## src/rtl/hilo_ctrl.sv

```systemverilog
// HI/LO issue-and-writeback stage for the CPU54 multiply/divide path.
// Launches one MUL/DIV at a time, waits for ready (with a watchdog), and writes the result into HI/LO.
module hilo_ctrl #(
  parameter int TIMEOUT = 64,
  parameter int CNT_W   = 7
) (
  input  logic        clk,
  input  logic        reset,
  input  logic        op_valid,
  input  logic [2:0]  op_code,
  input  logic [31:0] op_rs,
  input  logic [31:0] op_rt,
  input  logic        mf_req,
  input  logic        mf_sel,
  output logic [31:0] mf_data,
  output logic        stall,
  output logic        mul_start,
  output logic        mul_signed,
  output logic [31:0] mul_a,
  output logic [31:0] mul_b,
  input  logic        mul_ready,
  input  logic [63:0] mul_z,
  output logic        div_start,
  output logic        div_signed,
  output logic [31:0] div_a,
  output logic [31:0] div_b,
  input  logic        div_ready,
  input  logic [31:0] div_q,
  input  logic [31:0] div_r,
  output logic [31:0] hi,
  output logic [31:0] lo,
  output logic        busy,
  output logic        timeout_err
);

  typedef enum logic [1:0] {IDLE, MUL_WAIT, DIV_WAIT} state_t;

  localparam logic [2:0] OP_MULT  = 3'b000;
  localparam logic [2:0] OP_MULTU = 3'b001;
  localparam logic [2:0] OP_DIV   = 3'b010;
  localparam logic [2:0] OP_DIVU  = 3'b011;
  localparam logic [2:0] OP_MTHI  = 3'b100;
  localparam logic [2:0] OP_MTLO  = 3'b101;

  state_t           state;
  logic [CNT_W-1:0] cnt;
  logic [CNT_W-1:0] cnt_nxt;

  assign cnt_nxt = cnt + CNT_W'(1);
  assign busy    = (state != IDLE);
  assign stall   = busy & (op_valid | mf_req);
  // Read path is straight from the registers, so an mf in the accept cycle sees pre-op values.
  assign mf_data = mf_sel ? hi : lo;

  always_ff @(posedge clk or negedge reset) begin
    if (!reset) begin
      state       <= IDLE;
      cnt         <= '0;
      hi          <= '0;
      lo          <= '0;
      mul_a       <= '0;
      mul_b       <= '0;
      div_a       <= '0;
      div_b       <= '0;
      mul_start   <= 1'b0;
      mul_signed  <= 1'b0;
      div_start   <= 1'b0;
      div_signed  <= 1'b0;
      timeout_err <= 1'b0;
    end else begin
      mul_start <= 1'b0;
      div_start <= 1'b0;
      case (state)
        IDLE: begin
          if (op_valid) begin
            case (op_code)
              OP_MULT, OP_MULTU: begin
                mul_a      <= op_rs;
                mul_b      <= op_rt;
                mul_signed <= (op_code == OP_MULT);
                mul_start  <= 1'b1;
                cnt        <= '0;
                state      <= MUL_WAIT;
              end
              OP_DIV, OP_DIVU: begin
                // Divide by zero is dropped here: no start, HI/LO keep their values.
                if (op_rt != 32'd0) begin
                  div_a      <= op_rs;
                  div_b      <= op_rt;
                  div_signed <= (op_code == OP_DIV);
                  div_start  <= 1'b1;
                  cnt        <= '0;
                  state      <= DIV_WAIT;
                end
              end
              OP_MTHI: hi <= op_rs;
              OP_MTLO: lo <= op_rs;
              default: ;
            endcase
          end
        end
        MUL_WAIT: begin
          if (mul_ready) begin
            hi    <= mul_z[63:32];
            lo    <= mul_z[31:0];
            state <= IDLE;
          end else if (cnt_nxt == CNT_W'(TIMEOUT)) begin
            timeout_err <= 1'b1;
            state       <= IDLE;
          end else begin
            cnt <= cnt_nxt;
          end
        end
        DIV_WAIT: begin
          if (div_ready) begin
            hi    <= div_r;
            lo    <= div_q;
            state <= IDLE;
          end else if (cnt_nxt == CNT_W'(TIMEOUT)) begin
            timeout_err <= 1'b1;
            state       <= IDLE;
          end else begin
            cnt <= cnt_nxt;
          end
        end
        default: state <= IDLE;
      endcase
    end
  end

endmodule
```

## config.mk

```make
export PLATFORM = asap7
export DESIGN_NAME = hilo_ctrl
export DESIGN_NICKNAME = d
export VERILOG_FILES = /design/src/rtl/hilo_ctrl.sv
export SDC_FILE = /design/constraint.sdc
export NUM_CORES = 1
export LEC_CHECK = 0
export ABC_AREA = 0
export ABC_CLOCK_PERIOD_IN_PS = 335
export BUFFER_PORTS_ARGS = -buffer_cell BUFx2_ASAP7_75t_R
export CORE_UTILIZATION = 53
export CORNER = TC
export CTS_CLUSTER_SIZE = 40
export DETAILED_ROUTE_END_ITERATION = 8
export PLACE_DENSITY = 0.83
export SETUP_SLACK_MARGIN = 5.0
export SLEW_MARGIN = 15
export SYNTH_ARGS = -nofsm -noshare
export SYNTH_HDL_FRONTEND = slang
export SYNTH_SLANG_ARGS = --single-unit
```

## constraint.sdc

```tcl
# times in ps, capacitances in fF
create_clock -name clk -period 335 [get_ports clk]
set_input_delay 16.75 -clock clk [delete_from_list [all_inputs] [get_ports clk]]
set_output_delay 16.75 -clock clk [all_outputs]
set_load 2 [all_outputs]
```

Yosys cells after proc, flatten, opt, wreduce, memory -nomap -nowiden
Cells that the tools add are included.

cells by class
  add/sub/neg operators = 1
  multiply operators = 0
  divide/modulo/power cells = 0
  magnitude comparators = 0
  equal/unequal tests = 17
  shift-type cells = 0
  mux-type cells = 36
  bitwise gates (word level) = 2
  reduce and logical (&&, ||, !) cells = 15

operators with widths
  operator                                                number
  two-way mux 32 bit                                      9
  case mux 32 bit (3 select lines)                        2
  two-way mux 7 bit                                       5
  nonzero test 32 bit                                     1
  case mux 7 bit (3 select lines)                         1
  case mux 7 bit (2 select lines)                         1
  two-way mux 1 bit                                       10
  two-way mux 2 bit                                       5
  inequality test 2 bit (second input constant)           5
  AND reduction 5 bit                                     2
  AND reduction 3 bit                                     3
  adder 7 x 1 -> 7 bit (second input constant)            1
  == test 7 bit (second input constant)                   1
  == test 3 x 2 -> 1 bit (second input constant)          2
  == test 3 bit (second input constant)                   2
  case mux 2 bit (3 select lines)                         1
  AND reduction 6 bit                                     1
  inequality test 2 x 1 -> 1 bit (second input constant)  2
  case mux 2 bit (2 select lines)                         1
  AND reduction 4 bit                                     1
  nonzero test 2 bit                                      2
  OR reduction 2 bit                                      2
  == test 3 x 1 -> 1 bit (second input constant)          1
  zero test 3 bit                                         1
  other kinds (9)                                         9

word-level totals
  bits in registers = 206
  latch bits = 0
  RAM bits = 0
  memory bits (read-only) = 0
  input port bits = 202
  output and inout bits = 231
  memories kept = 0

Logic depth before layout (Yosys ltp)
Gate-level depths: netlist of run 1.

  depth after elaboration = 5
  mapped depth = 8
  depth with buffers taken out = 5

Worst setup path before layout of run 1
Ideal clock, no wire load.

  path type = register -> register
  start point = register state[1]
  end point = register hi[0]
  library setup time = 18.9 ps
  arrival time = 271.6 ps
  path slack = 44.5 ps
  cell stages (with the launch flop) = 9
  clock period less this slack = 290.5 ps
  cell sequence = DFFASRHQNx1 BUFx2 INVx1 AND3x1 AO21x1 BUFx2 BUFx2 AO21x1 OA21x2

between the ends
  word-level cells in the longest chain between the ends = 3

ends and longest elaborated chain
  item                                                     RTL line  text
  from (decl)                                              45        state_t state;
  from (signal assigned)                                   57        state <= IDLE;
  from (signal assigned)                                   83        state <= MUL_WAIT;
  from (signal assigned)                                   93        state <= DIV_WAIT;
  == test 2 bit (tied with other cells)                    73        case (state)
  inequality test 2 bit (no line) (tied with other cells)  n/a
  AND reduction 5 bit (no line)                            n/a
  to (signal assigned)                                     96        OP_MTHI: hi <= op_rs;
  to (signal assigned)                                     104       hi <= mul_z[63:32];
  to (signal assigned)                                     116       hi <= div_r;
  to (decl)                                                30        output logic [31:0] hi,

Several ways; a longest one is shown, not always the timed one.
A chain may end at the register's enable or synchronous reset.

Worst setup path in the final report of run 1
  start point = register state[0]
  end point = register hi[9]

Same word-level chain as after synthesis.

==> impl_results.md, run 1 <==
* Status: complete, but fails checks
* Failing checks: setup timing
* Mapped Cells at between 1,000 and 1,500
* Vias in the first global route at 16,200
* Worst Max-Slew Pin Slew at ~240 ps
* Post-placement setup slack at approximately 29 ps
* Max-cap violations at 0
* Mean Syn Cell Area at about 0.13 um^2
* Num CTS Buffers at 26
* Peak fanout along the critical path at between 90 and 100
* Drt pass-1 iters at 4
* Worst slew margin at 24.3%
* Tmin final at ~340 ps
* Number of synthesized register bits at 206
* Fill cell count at roughly 1,200
* Rows at between 60 and 70
* Via count at between 15,000 and 20,000
* Sequential fraction of the synthesis area at ~46%
* Commonest non-fill, non-tap cell in the layout: BUFx2
* Final WL at ~6 mm
* Crit. End Element: register
* GRT Residual Overflow at 0
* Unique masters post-synth at 26
* Die X at between 15 and 20 um
* Clk buf depth at 3
* Synthesis-to-layout area growth at 48.4%
* TNS Setup at -3.56 ps
* Clk Tree Root Cell: BUFx4
* Clock Sinks at roughly 200
* Critical setup path kind: register to register
* Ports at roughly 430
* Vias per inst at slightly above 7
* Htree depth at 1
* # port buffers at approximately 430
* Post-route ant nets at 0
* Drt drc at 0
* First DRT Iteration DRCs at between 500 and 600
* Crit share post-route at 101%
* Max Clk Rate at 2950 MHz
* Leak at around 190 nW
* VDD IR max at between 0.004 and 0.005 V
* Final setup viols at 2
* Total track usage at roughly 17%
* Placer Congestion at around 0.62
* Top Usage Layer GRT: M3
* Fraction of layout cells with a size suffix above 1 at ~55%
* Worst min path class: input port to register
* YS warnings at 1
* Nets at around 2,600
* Placed Cells at 1,999
* Netlist Area Pre-Place at between 150 and 200 um^2
* Core Region at between 300 and 400 um^2
* Pwr dens at 15,300 mW/mm^2
* Post-Layout Cell Count at approximately 2,500
* First-pass GRT wire length at roughly 8.6 mm
* Req. time, crit path at approximately 420 ps
* Largest net degree at the start of global routing at between 90 and 100
* Die height at 19.9 um
* Setup WS post-layout at -3.48 ps
* Clock transition at path regs at 17 ps
* M4 GRT Util at a little under 6%
* GR Layer Usage M3 at a little over a third
* Die area at between 300 and 400 um^2
* CTS tree: built
* Most frequent cells in the layout: 914 x BUFx2, 249 x AO21x1, 209 x INVx1, 206 x DFFASRHQNx1, 206 x TIEHIx1
* Arrival @ worst endpoint at ~430 ps
* RSZ-0062 raised after global routing: false
* Routed wire per std cell at roughly 2.4 um
* Post-detail-place hpwl at about 3.6 mm
* # diodes at 0
* Starting Density at a little over half
* Nature of the critical path startpoint: register
* Final hold vios at 0
* Slew Viols, Final at 0
* Worst Skew at 6.90 ps
* M2 GRT Util at 36.2%
* Worst-Skew Late Latency at roughly 99 ps
cell families after synthesis:
kind of cell / count (synthesis) / synth area share (%)
compound gates: 506 / 29.0
other cells: 1 / 0.0258
buf+inv: 312 / 9.98
xor+xnor: 1 / 0.0947
flops: 206 / 46.1
simple gates: 282 / 14.8
final timing paths:
path | from | endpoint | slack, ps | cells past startpoint
setup / recovery | state[0]$_DFFE_PN0P_ | hi[9]$_DFFE_PN0P_ | -3 | 7
hold / removal | div_r[4] | hi[4]$_DFFE_PN0P_ | 4 | 5
setup reg to reg | state[0]$_DFFE_PN0P_ | hi[9]$_DFFE_PN0P_ | -3 | 7
hold reg to reg | div_signed$_DFFE_PN0P_ | div_signed$_DFFE_PN0P_ | 60 | 1
max in group asynchronous | reset | mul_a[2]$_DFFE_PN0P_ | 255 | 5
min in group asynchronous | reset | hi[19]$_DFFE_PN0P_ | 15 | 5
final cells by class:
class	count	area [um^2]	share of cell area, %
multi-input combinational	789	74.7	29.7
clock buffer	45	6.66	2.65
tie	206	9.01	3.58
sequential	206	78.1	31.1
tap	130	3.79	1.51
clock inverter	2	0.160	0.0638
timing repair buffer	933	69.8	27.8
inverter	211	9.26	3.68
power by group:
part           total (W)  internal, W  switching, W
combinational    0.00199      0.00103      0.000961
clock           0.000644     0.000370      0.000274
sequential       0.00121      0.00106      0.000152
total            0.00385      0.00246       0.00139
cells in the mapped netlist:
master / n / area [um^2]
BUFx2: 91 / 6.63
NAND2x1: 41 / 3.59
INVx1: 211 / 9.23
AND2x2: 6 / 0.525
BUFx3: 5 / 0.437
OAI21x1: 2 / 0.233
OA21x2: 168 / 17.1
AO21x2: 10 / 1.02
OR2x2: 69 / 6.04
AO221x1: 2 / 0.292
NOR2x1: 72 / 6.30
AO21x1: 250 / 21.9
AO32x1: 5 / 0.583
NOR3x1: 1 / 0.160
AND3x1: 69 / 6.04
OA211x2: 67 / 7.81
AND4x1: 3 / 0.306
OR4x1: 11 / 1.12
TIEHIx1: 1 / 0.0437
XOR2x2: 1 / 0.160
AOI21x1: 2 / 0.233
AND5x1: 2 / 0.233
OR3x1: 8 / 0.700
BUFx6f: 1 / 0.146
BUFx4f: 4 / 0.467
DFFASRHQNx1: 206 / 78.1
worst max-delay path, stage by stage (launching register included):
cell and delay [ps]:
DFFASRHQNx1 60, BUFx6f 27, BUFx10 30, OR2x2 50, OA211x2 38, AO21x1 24
BUFx2 21, OA21x2 24
per-layer routing:
metal  wire (um)  vias to the layer above
M4          1100                      348
M7             0                        -
M2          1550                     9150
M5           349                        2
M1             -                     6251
M6             1                        0
M3          2950                     2180
per-stage QoR:
stage / instance area (um^2) / power, W / hold slack (ps) / util (%)
after global placement: 209 / 0.00291 / 37.1 / 67.0
after detailed placement: 209 / 0.00294 / 36.3 / 67.0
after floorplan: 178 / 0.00240 / -4.41 / -
final: 251 / 0.00385 / 4.17 / 80.4
after CTS: 246 / 0.00374 / -18.8 / 78.8
after global routing: 251 / 0.00394 / 0.722 / 80.4
timing repair:
item	4_1_cts	5_1_grt
resized for setup	0	6
endpoints found under the setup margin	0	81
endpoints found under the hold margin	349	22
hold buffers	412	61
setup buffers	0	3
state kept, by name (all words and copies together), names as in the netlist:
register and cells:
mul_signed 1, div_a 32, hi 32, cnt 7
mul_b 32, timeout_err 1, lo 32, state 2
mul_start 1, div_signed 1, div_b 32, mul_a 32
div_start 1
No activity file was read; power rests on OpenSTA's default activity.
==> inputs of run 2 (changes only) <==
--- a/config.mk
+++ b/config.mk
@@ -12,7 +12,7 @@
 export CORNER = TC
 export CTS_CLUSTER_SIZE = 40
 export DETAILED_ROUTE_END_ITERATION = 8
-export PLACE_DENSITY = 0.83
+export PLACE_DENSITY = 0.8
 export SETUP_SLACK_MARGIN = 5.0
 export SLEW_MARGIN = 15
 export SYNTH_ARGS = -nofsm -noshare
==> impl_results.md, run 2 (synthesized netlist as in run 1, its figures left out) <==
* Synthesis-to-layout area growth at 48.2% (was 48.4%)
* Ports at 433 (unchanged)
* GRT Residual Overflow at 0 (unchanged)
* Total power at 0.00382 W (was 0.00385 W)
* Tmin final at 331 ps (was 338 ps)
* Crit path buf inv count at 4 (was 3)
* Final hold vios at 0 (unchanged)
* Num CTS Buffers at 25 (was 26)
* M3 routed WL at 2.84 mm (was 2.95 mm)
* VDD IR max at 0.00446 V (was 0.00420 V)
* Fill cell count at 1,364 (was 1,232)
* Post-route ant nets at 0 (unchanged)
* Worst min path class: input port to register (unchanged)
* Starting Density at 54.2% (unchanged)
* Via count at 17,600 (was 17,900)
* Post-detail-place hpwl at 3.68 mm (was 3.63 mm)
* CTS tree: built (unchanged)
* Total track usage at 17.0% (was 17.2%)
* Critical path's largest stage delay at 72 ps (was 60 ps)
* Worst Max-Slew Pin Slew at 440 ps (was 242 ps)
* Pwr dens at 15,200 mW/mm^2 (was 15,300 mW/mm^2)
* Nets at 2,579 (was 2,575)
* Largest net degree at the start of global routing at 117 (was 97)
* RSZ-0062 raised after global routing: false (unchanged)
* First DRT Iteration DRCs at 497 (was 512)
* Die area at 395 um^2 (unchanged)
* First-pass GRT wire length at 8.54 mm (was 8.62 mm)
* Commonest non-fill, non-tap cell in the layout: BUFx2 (unchanged)
* Post-placement setup slack at 27.1 ps (was 29.1 ps)
* Core Region at 313 um^2 (unchanged)
* Clock transition at path regs at 16 ps (was 17 ps)
* Crit-path slowest cell: DFFASRHQNx1 (unchanged)
* Uppermost routed layer: M7 (was M6)
* Clk Tree Root Cell: BUFx4 (unchanged)
* Most frequent cells in the layout: 911 x BUFx2, 249 x AO21x1, 209 x INVx1, 206 x DFFASRHQNx1, 206 x TIEHIx1 (was 914 x BUFx2, 249 x AO21x1, 209 x INVx1, 206 x DFFASRHQNx1, 206 x TIEHIx1)
* Rows at 65 (unchanged)
* Top cell by count, worst path: OA21x2
* DR WL M4 at 1.01 mm (was 1.10 mm)
* Leak at 190 nW (about the same)
* Nature of the critical path startpoint: register (unchanged)
* Die height at 19.9 um (unchanged)
* Vias in the first global route at 16,200 (about the same)
* Die X at 19.9 um (unchanged)
* Clk buf depth at 3 (unchanged)
* Worst slew margin at -37.5% (was 24.3%)
* Vias per inst at 6.96 (was 7.11)
* Worst path cell trace: BUFx3 > INVx2 > BUFx6f > OR2x2 > OA21x2 > AO21x1 > BUFx2 > OA21x2 (was BUFx6f > BUFx10 > OR2x2 > OA211x2 > AO21x1 > BUFx2 > OA21x2)
* Max-cap violations at 0 (unchanged)
* Slew Viols, Final at 59 (was 0)
* Clock Sinks at 206 (unchanged)
* Htree depth at 1 (unchanged)
* Crit share post-route at 98.9% (was 101%)
* Arrival @ worst endpoint at 409 ps (was 427 ps)
* TNS Setup at 0 ps (was -3.56 ps)
* # port buffers at 432 (unchanged)
* Placer Congestion at 0.605 (was 0.616)
* Max Clk Rate at 3020 MHz (was 2950 MHz)
* Cts repair resizes at 0 (unchanged)
* Failing checks: slew limit (was setup timing)
* FF-to-FF setup slack at 4 ps (was -3 ps)
* Critical setup path kind: register to register (unchanged)
* Worst Skew at 6.66 ps (was 6.90 ps)
* Routed wire per std cell at 2.29 um (was 2.36 um)
* Peak fanout along the critical path at 72 (was 96)
* # diodes at 0 (unchanged)
* Crit. End Element: register (unchanged)
* Worst-Skew Late Latency at 98 ps (was 99 ps)
* Final WL at 5.79 mm (was 5.96 mm)
* Drt drc at 0 (unchanged)
* Status: complete, but fails checks (unchanged)
* Setup WS post-layout at 3.58 ps (was -3.48 ps)
* M2 WL at 1.54 mm (was 1.55 mm)
* Req. time, crit path at 413 ps (was 424 ps)
* Crit path max-delay family: buffers and inverters (was compound AO/OA/AOI/OAI gates)
* Drt pass-1 iters at 4 (unchanged)
* Final setup viols at 0 (was 2)
* Fraction of layout cells with a size suffix above 1 at 54.6% (was 54.7%)
-- run 2: cell count changes in the layout (fill, tap and decap cells not counted), moves of 3 or more --
| cell | change |
|---|---|
| BUFx2 | -3 |
| BUFx8 | -5 |
| BUFx10 | +4 |
| NOR2x2 | -4 |
| BUFx3 | +10 |
| NOR2x1 | +4 |
-- run 2: through the flow --
| step | hold WS, ps | cell area (um^2) | utilization (%) | instances |
|---|---|---|---|---|
| CTS | -18.6 | 247 | 78.8 | 2465 |
| global route | 0.275 | 251 | 80.3 | 2526 |
| floorplan | -4.41 | 178 | - | 1513 |
| detailed placement | 21.5 | 210 | 67.1 | 2007 |
| global placement | 21.4 | 210 | 67.1 | 2007 |
| finish | 4.99 | 251 | 80.3 | 2526 |
-- run 2: path summary, 6_finish.rpt --
path                       cells past startpoint            startpoint                     to
hold / removal                                 5             div_q[22]     lo[22]$_DFFE_PN0P_
hold reg to reg                                1    cnt[6]$_DFFE_PN0P_     cnt[6]$_DFFE_PN0P_
max in group asynchronous                      7                 reset  div_a[29]$_DFFE_PN0P_
setup reg to reg                               8  state[0]$_DFFE_PN0P_     lo[12]$_DFFE_PN0P_
min in group asynchronous                      6                 reset  div_a[24]$_DFFE_PN0P_
setup / recovery                               8  state[0]$_DFFE_PN0P_     lo[12]$_DFFE_PN0P_
-- run 2: power breakdown --
| part | switching, W | internal, W | total (W) |
|---|---|---|---|
| Clock | 0.000271 | 0.000367 | 0.000638 |
| Sequential | 0.000152 | 0.00106 | 0.00121 |
| Combinational | 0.000949 | 0.00102 | 0.00197 |
-- run 2: final cells by class --
cell class / count / area [um^2] / area share, %
repair buffers: 938 / 69.9 / 27.8
clock buffers: 44 / 6.58 / 2.62
clock inverters: 2 / 0.146 / 0.0581
inverters: 211 / 9.26 / 3.69
multi-input cells: 789 / 74.4 / 29.6
flip-flops and latches: 206 / 78.1 / 31.1
well taps: 130 / 3.79 / 1.51
tie cells: 206 / 9.01 / 3.59
-- run 2: worst reg2reg max path: stages, from the launching register on --
cell	delay, ps
DFFASRHQNx1	72
BUFx3	34
INVx2	15
BUFx6f	32
OR2x2	79
OA21x2	22
AO21x1	19
BUFx2	19
OA21x2	19
-- run 2: metal layers --
metal	GRT usage, %	vias up
M1	-	6259
M2	35.3	8994
M3	35.4	1936
M4	6.08	391
M5	6.65	8
M6	0	2
M7	0.115	-
-- run 2: timing repair --
item / in CTS / in global routing
endpoints found under the hold margin: 405 / 33
setup endpoints to repair: 0 / 36
setup buffers: 0 / 3
hold buffers: 412 / 58
==> inputs of run 3 (changes only) <==
--- a/config.mk
+++ b/config.mk
@@ -13,6 +13,7 @@
 export CTS_CLUSTER_SIZE = 40
 export DETAILED_ROUTE_END_ITERATION = 8
 export PLACE_DENSITY = 0.8
+export RECOVER_POWER = 50
 export SETUP_SLACK_MARGIN = 5.0
 export SLEW_MARGIN = 15
 export SYNTH_ARGS = -nofsm -noshare
==> impl_results.md, run 3 (synthesized netlist as in run 1, its figures left out) <==
* Status: complete, but fails checks (unchanged)
* Failing checks: capacitance limit, slew limit (was slew limit)
* Slew Viols, Final at 191 (was 59)
* Final setup viols at 0 (unchanged)
* Ports at 433 (unchanged)
* Req. time, crit path at 412 ps (was 413 ps)
* Reg-to-Reg End: lo[12]$_DFFE_PN0P_ (unchanged)
* FF-to-FF setup slack at 4 ps (about the same)
* RSZ-0062 raised after global routing: false (unchanged)
* # port buffers at 432 (unchanged)
* First DRT Iteration DRCs at 525 (was 497)
* Final hold vios at 0 (unchanged)
* Starting Density at 54.2% (unchanged)
* Num CTS Buffers at 25 (unchanged)
* Max Clk Rate at 3020 MHz (about the same)
* Leak at 189 nW (was 190 nW)
* Final WL at 5.79 mm (about the same)
* Pwr dens at 15,200 mW/mm^2 (about the same)
* Htree depth at 1 (unchanged)
* # diodes at 0 (unchanged)
* Core Region at 313 um^2 (unchanged)
* Arrival @ worst endpoint at 408 ps (was 409 ps)
* Crit path to: lo[12]$_DFFE_PN0P_ (unchanged)
* Nets at 2,579 (unchanged)
* Vias in the first global route at 16,200 (unchanged)
* Total track usage at 17.0% (unchanged)
* Crit share post-route at 98.7% (was 98.9%)
* Max-cap violations at 1 (was 0)
* Crit. Startpoint: state[0]$_DFFE_PN0P_ (unchanged)
* Post-detail-place hpwl at 3.68 mm (unchanged)
* Hold_ws at 4.97 ps (was 4.99 ps)
* Most frequent cells in the layout: 913 x BUFx2, 249 x AO21x1, 209 x INVx1, 206 x DFFASRHQNx1, 206 x TIEHIx1 (was 911 x BUFx2, 249 x AO21x1, 209 x INVx1, 206 x DFFASRHQNx1, 206 x TIEHIx1)
* Post-Layout Cell Count at 2,526 (unchanged)
* Worst min path class: input port to register (unchanged)
* Worst Max-Slew Pin Slew at 529 ps (was 440 ps)
* CTS tree: built (unchanged)
* Peak fanout along the critical path at 72 (unchanged)
* Worst slew margin at -65.2% (was -37.5%)
* Clk Tree Root Cell: BUFx4 (unchanged)
* Tmin final at 331 ps (about the same)
* Placer Congestion at 0.605 (unchanged)
* GRT Residual Overflow at 0 (unchanged)
* VDD IR max at 0.00446 V (about the same)
* Drt pass-1 iters at 4 (unchanged)
* Largest net degree at the start of global routing at 117 (unchanged)
* Clock transition at path regs at 17 ps (was 16 ps)
* R2r startpoint: state[0]$_DFFE_PN0P_ (unchanged)
* First-pass GRT wire length at 8.54 mm (unchanged)
* Vias per inst at 6.97 (was 6.96)
* Die area at 395 um^2 (unchanged)
* Worst-Skew Late Latency at 98 ps (about the same)
* Nature of the critical path startpoint: register (unchanged)
* Clock Sinks at 206 (unchanged)
* Critical setup path kind: register to register (unchanged)
* Reg2reg path depth at 8 (unchanged)
* Via count at 17,600 (about the same)
* Synthesis-to-layout area growth at 48.1% (was 48.2%)
* M2 WL at 1.56 mm (was 1.54 mm)
* Total power at 0.00382 W (about the same)
* Fill cell count at 1,364 (unchanged)
* Post-route ant nets at 0 (unchanged)
* Routed wire per std cell at 2.29 um (about the same)
* Die height at 19.9 um (unchanged)
* Cts repair resizes at 0 (unchanged)
* Worst Skew at 6.35 ps (was 6.66 ps)
* Placed Cells at 2,007 (unchanged)
* DR WL M4 at 998 um (was 1.01 mm)
* Commonest non-fill, non-tap cell in the layout: BUFx2 (unchanged)
* Clk buf depth at 3 (unchanged)
* Die X at 19.9 um (unchanged)
* Area of the multi-input gates at 74.4 um^2 (unchanged)
* Crit. End Element: register (unchanged)
* Drt drc at 0 (unchanged)
* TNS Setup at 0 ps (unchanged)
* Rows at 65 (unchanged)
* Reg area at 78.1 um^2 (unchanged)
* Fraction of layout cells with a size suffix above 1 at 54.6% (unchanged)
* M3 routed WL at 2.84 mm (about the same)
==> run 3: routing by layer <==
layer | part of all wire (%) | global-route usage (%)
M2 | 27 | 35.3
M3 | 49 | 35.4
M4 | 17 | 6.08
M5 | 6.8 | 6.65
M6 | 0.017 | 0
M7 | 0.086 | 0.115
==> run 3: through the flow <==
step           worst slack, ps  utilization [%]  instance area (um^2)
2_1_floorplan             44.5                -                   178
3_3_place_gp              30.0             67.1                   210
3_5_place_dp              27.1             67.1                   210
4_1_cts                   9.81             78.8                   247
5_1_grt                   9.49             80.2                   251
6_report                  4.33             80.2                   251
==> run 3: timing repair <==
| item | CTS | global route |
|---|---|---|
| setup endpoints to repair | 0 | 36 |
| endpoints found under the hold margin | 405 | 33 |
| hold buffers | 412 | 58 |
| setup buffers | 0 | 3 |
==> run 3: final cells by class <==
class / count / share of cell area, %
clock buffers: 44 / 2.62
clock inverters: 2 / 0.0581
inverters: 211 / 3.69
multi-input cells: 789 / 29.6
flip-flops and latches: 206 / 31.1
well taps: 130 / 1.51
tie cells: 206 / 3.59
repair buffers: 938 / 27.8
==> run 3: worst min-delay path by stage <==
stage          startpoint               endpoint  slack [ps]  cells past startpoint
6_report        div_r[13]     hi[13]$_DFFE_PN0P_           5                      5
5_1_grt          div_r[7]      hi[7]$_DFFE_PN0P_         0.3                      5
4_1_cts         mul_z[25]     lo[25]$_DFFE_PN0P_         -19                      4
3_5_place_dp        reset  mul_a[24]$_DFFE_PN0P_          22                      1
3_3_place_gp        reset  mul_a[24]$_DFFE_PN0P_          21                      1
2_1_floorplan       reset     cnt[0]$_DFFE_PN0P_          -4                      0
==> run 3: report_power, final <==
part / internal (W) / switching [W] / leakage (nW)
combinational: 0.00102 / 0.000948 / 144
sequential: 0.00106 / 0.000152 / 36.1
clock: 0.000367 / 0.000271 / 8.87
total: 0.00245 / 0.00137 / 189
==> run 3: critical path, stage by stage (launching register included) <==
cell,delay [ps]
DFFASRHQNx1,73
BUFx3,34
INVx2,15
BUFx6f,32
OR2x2,45
OA21x2,22
AO21x1,19
BUFx2,19
OA21x2,19
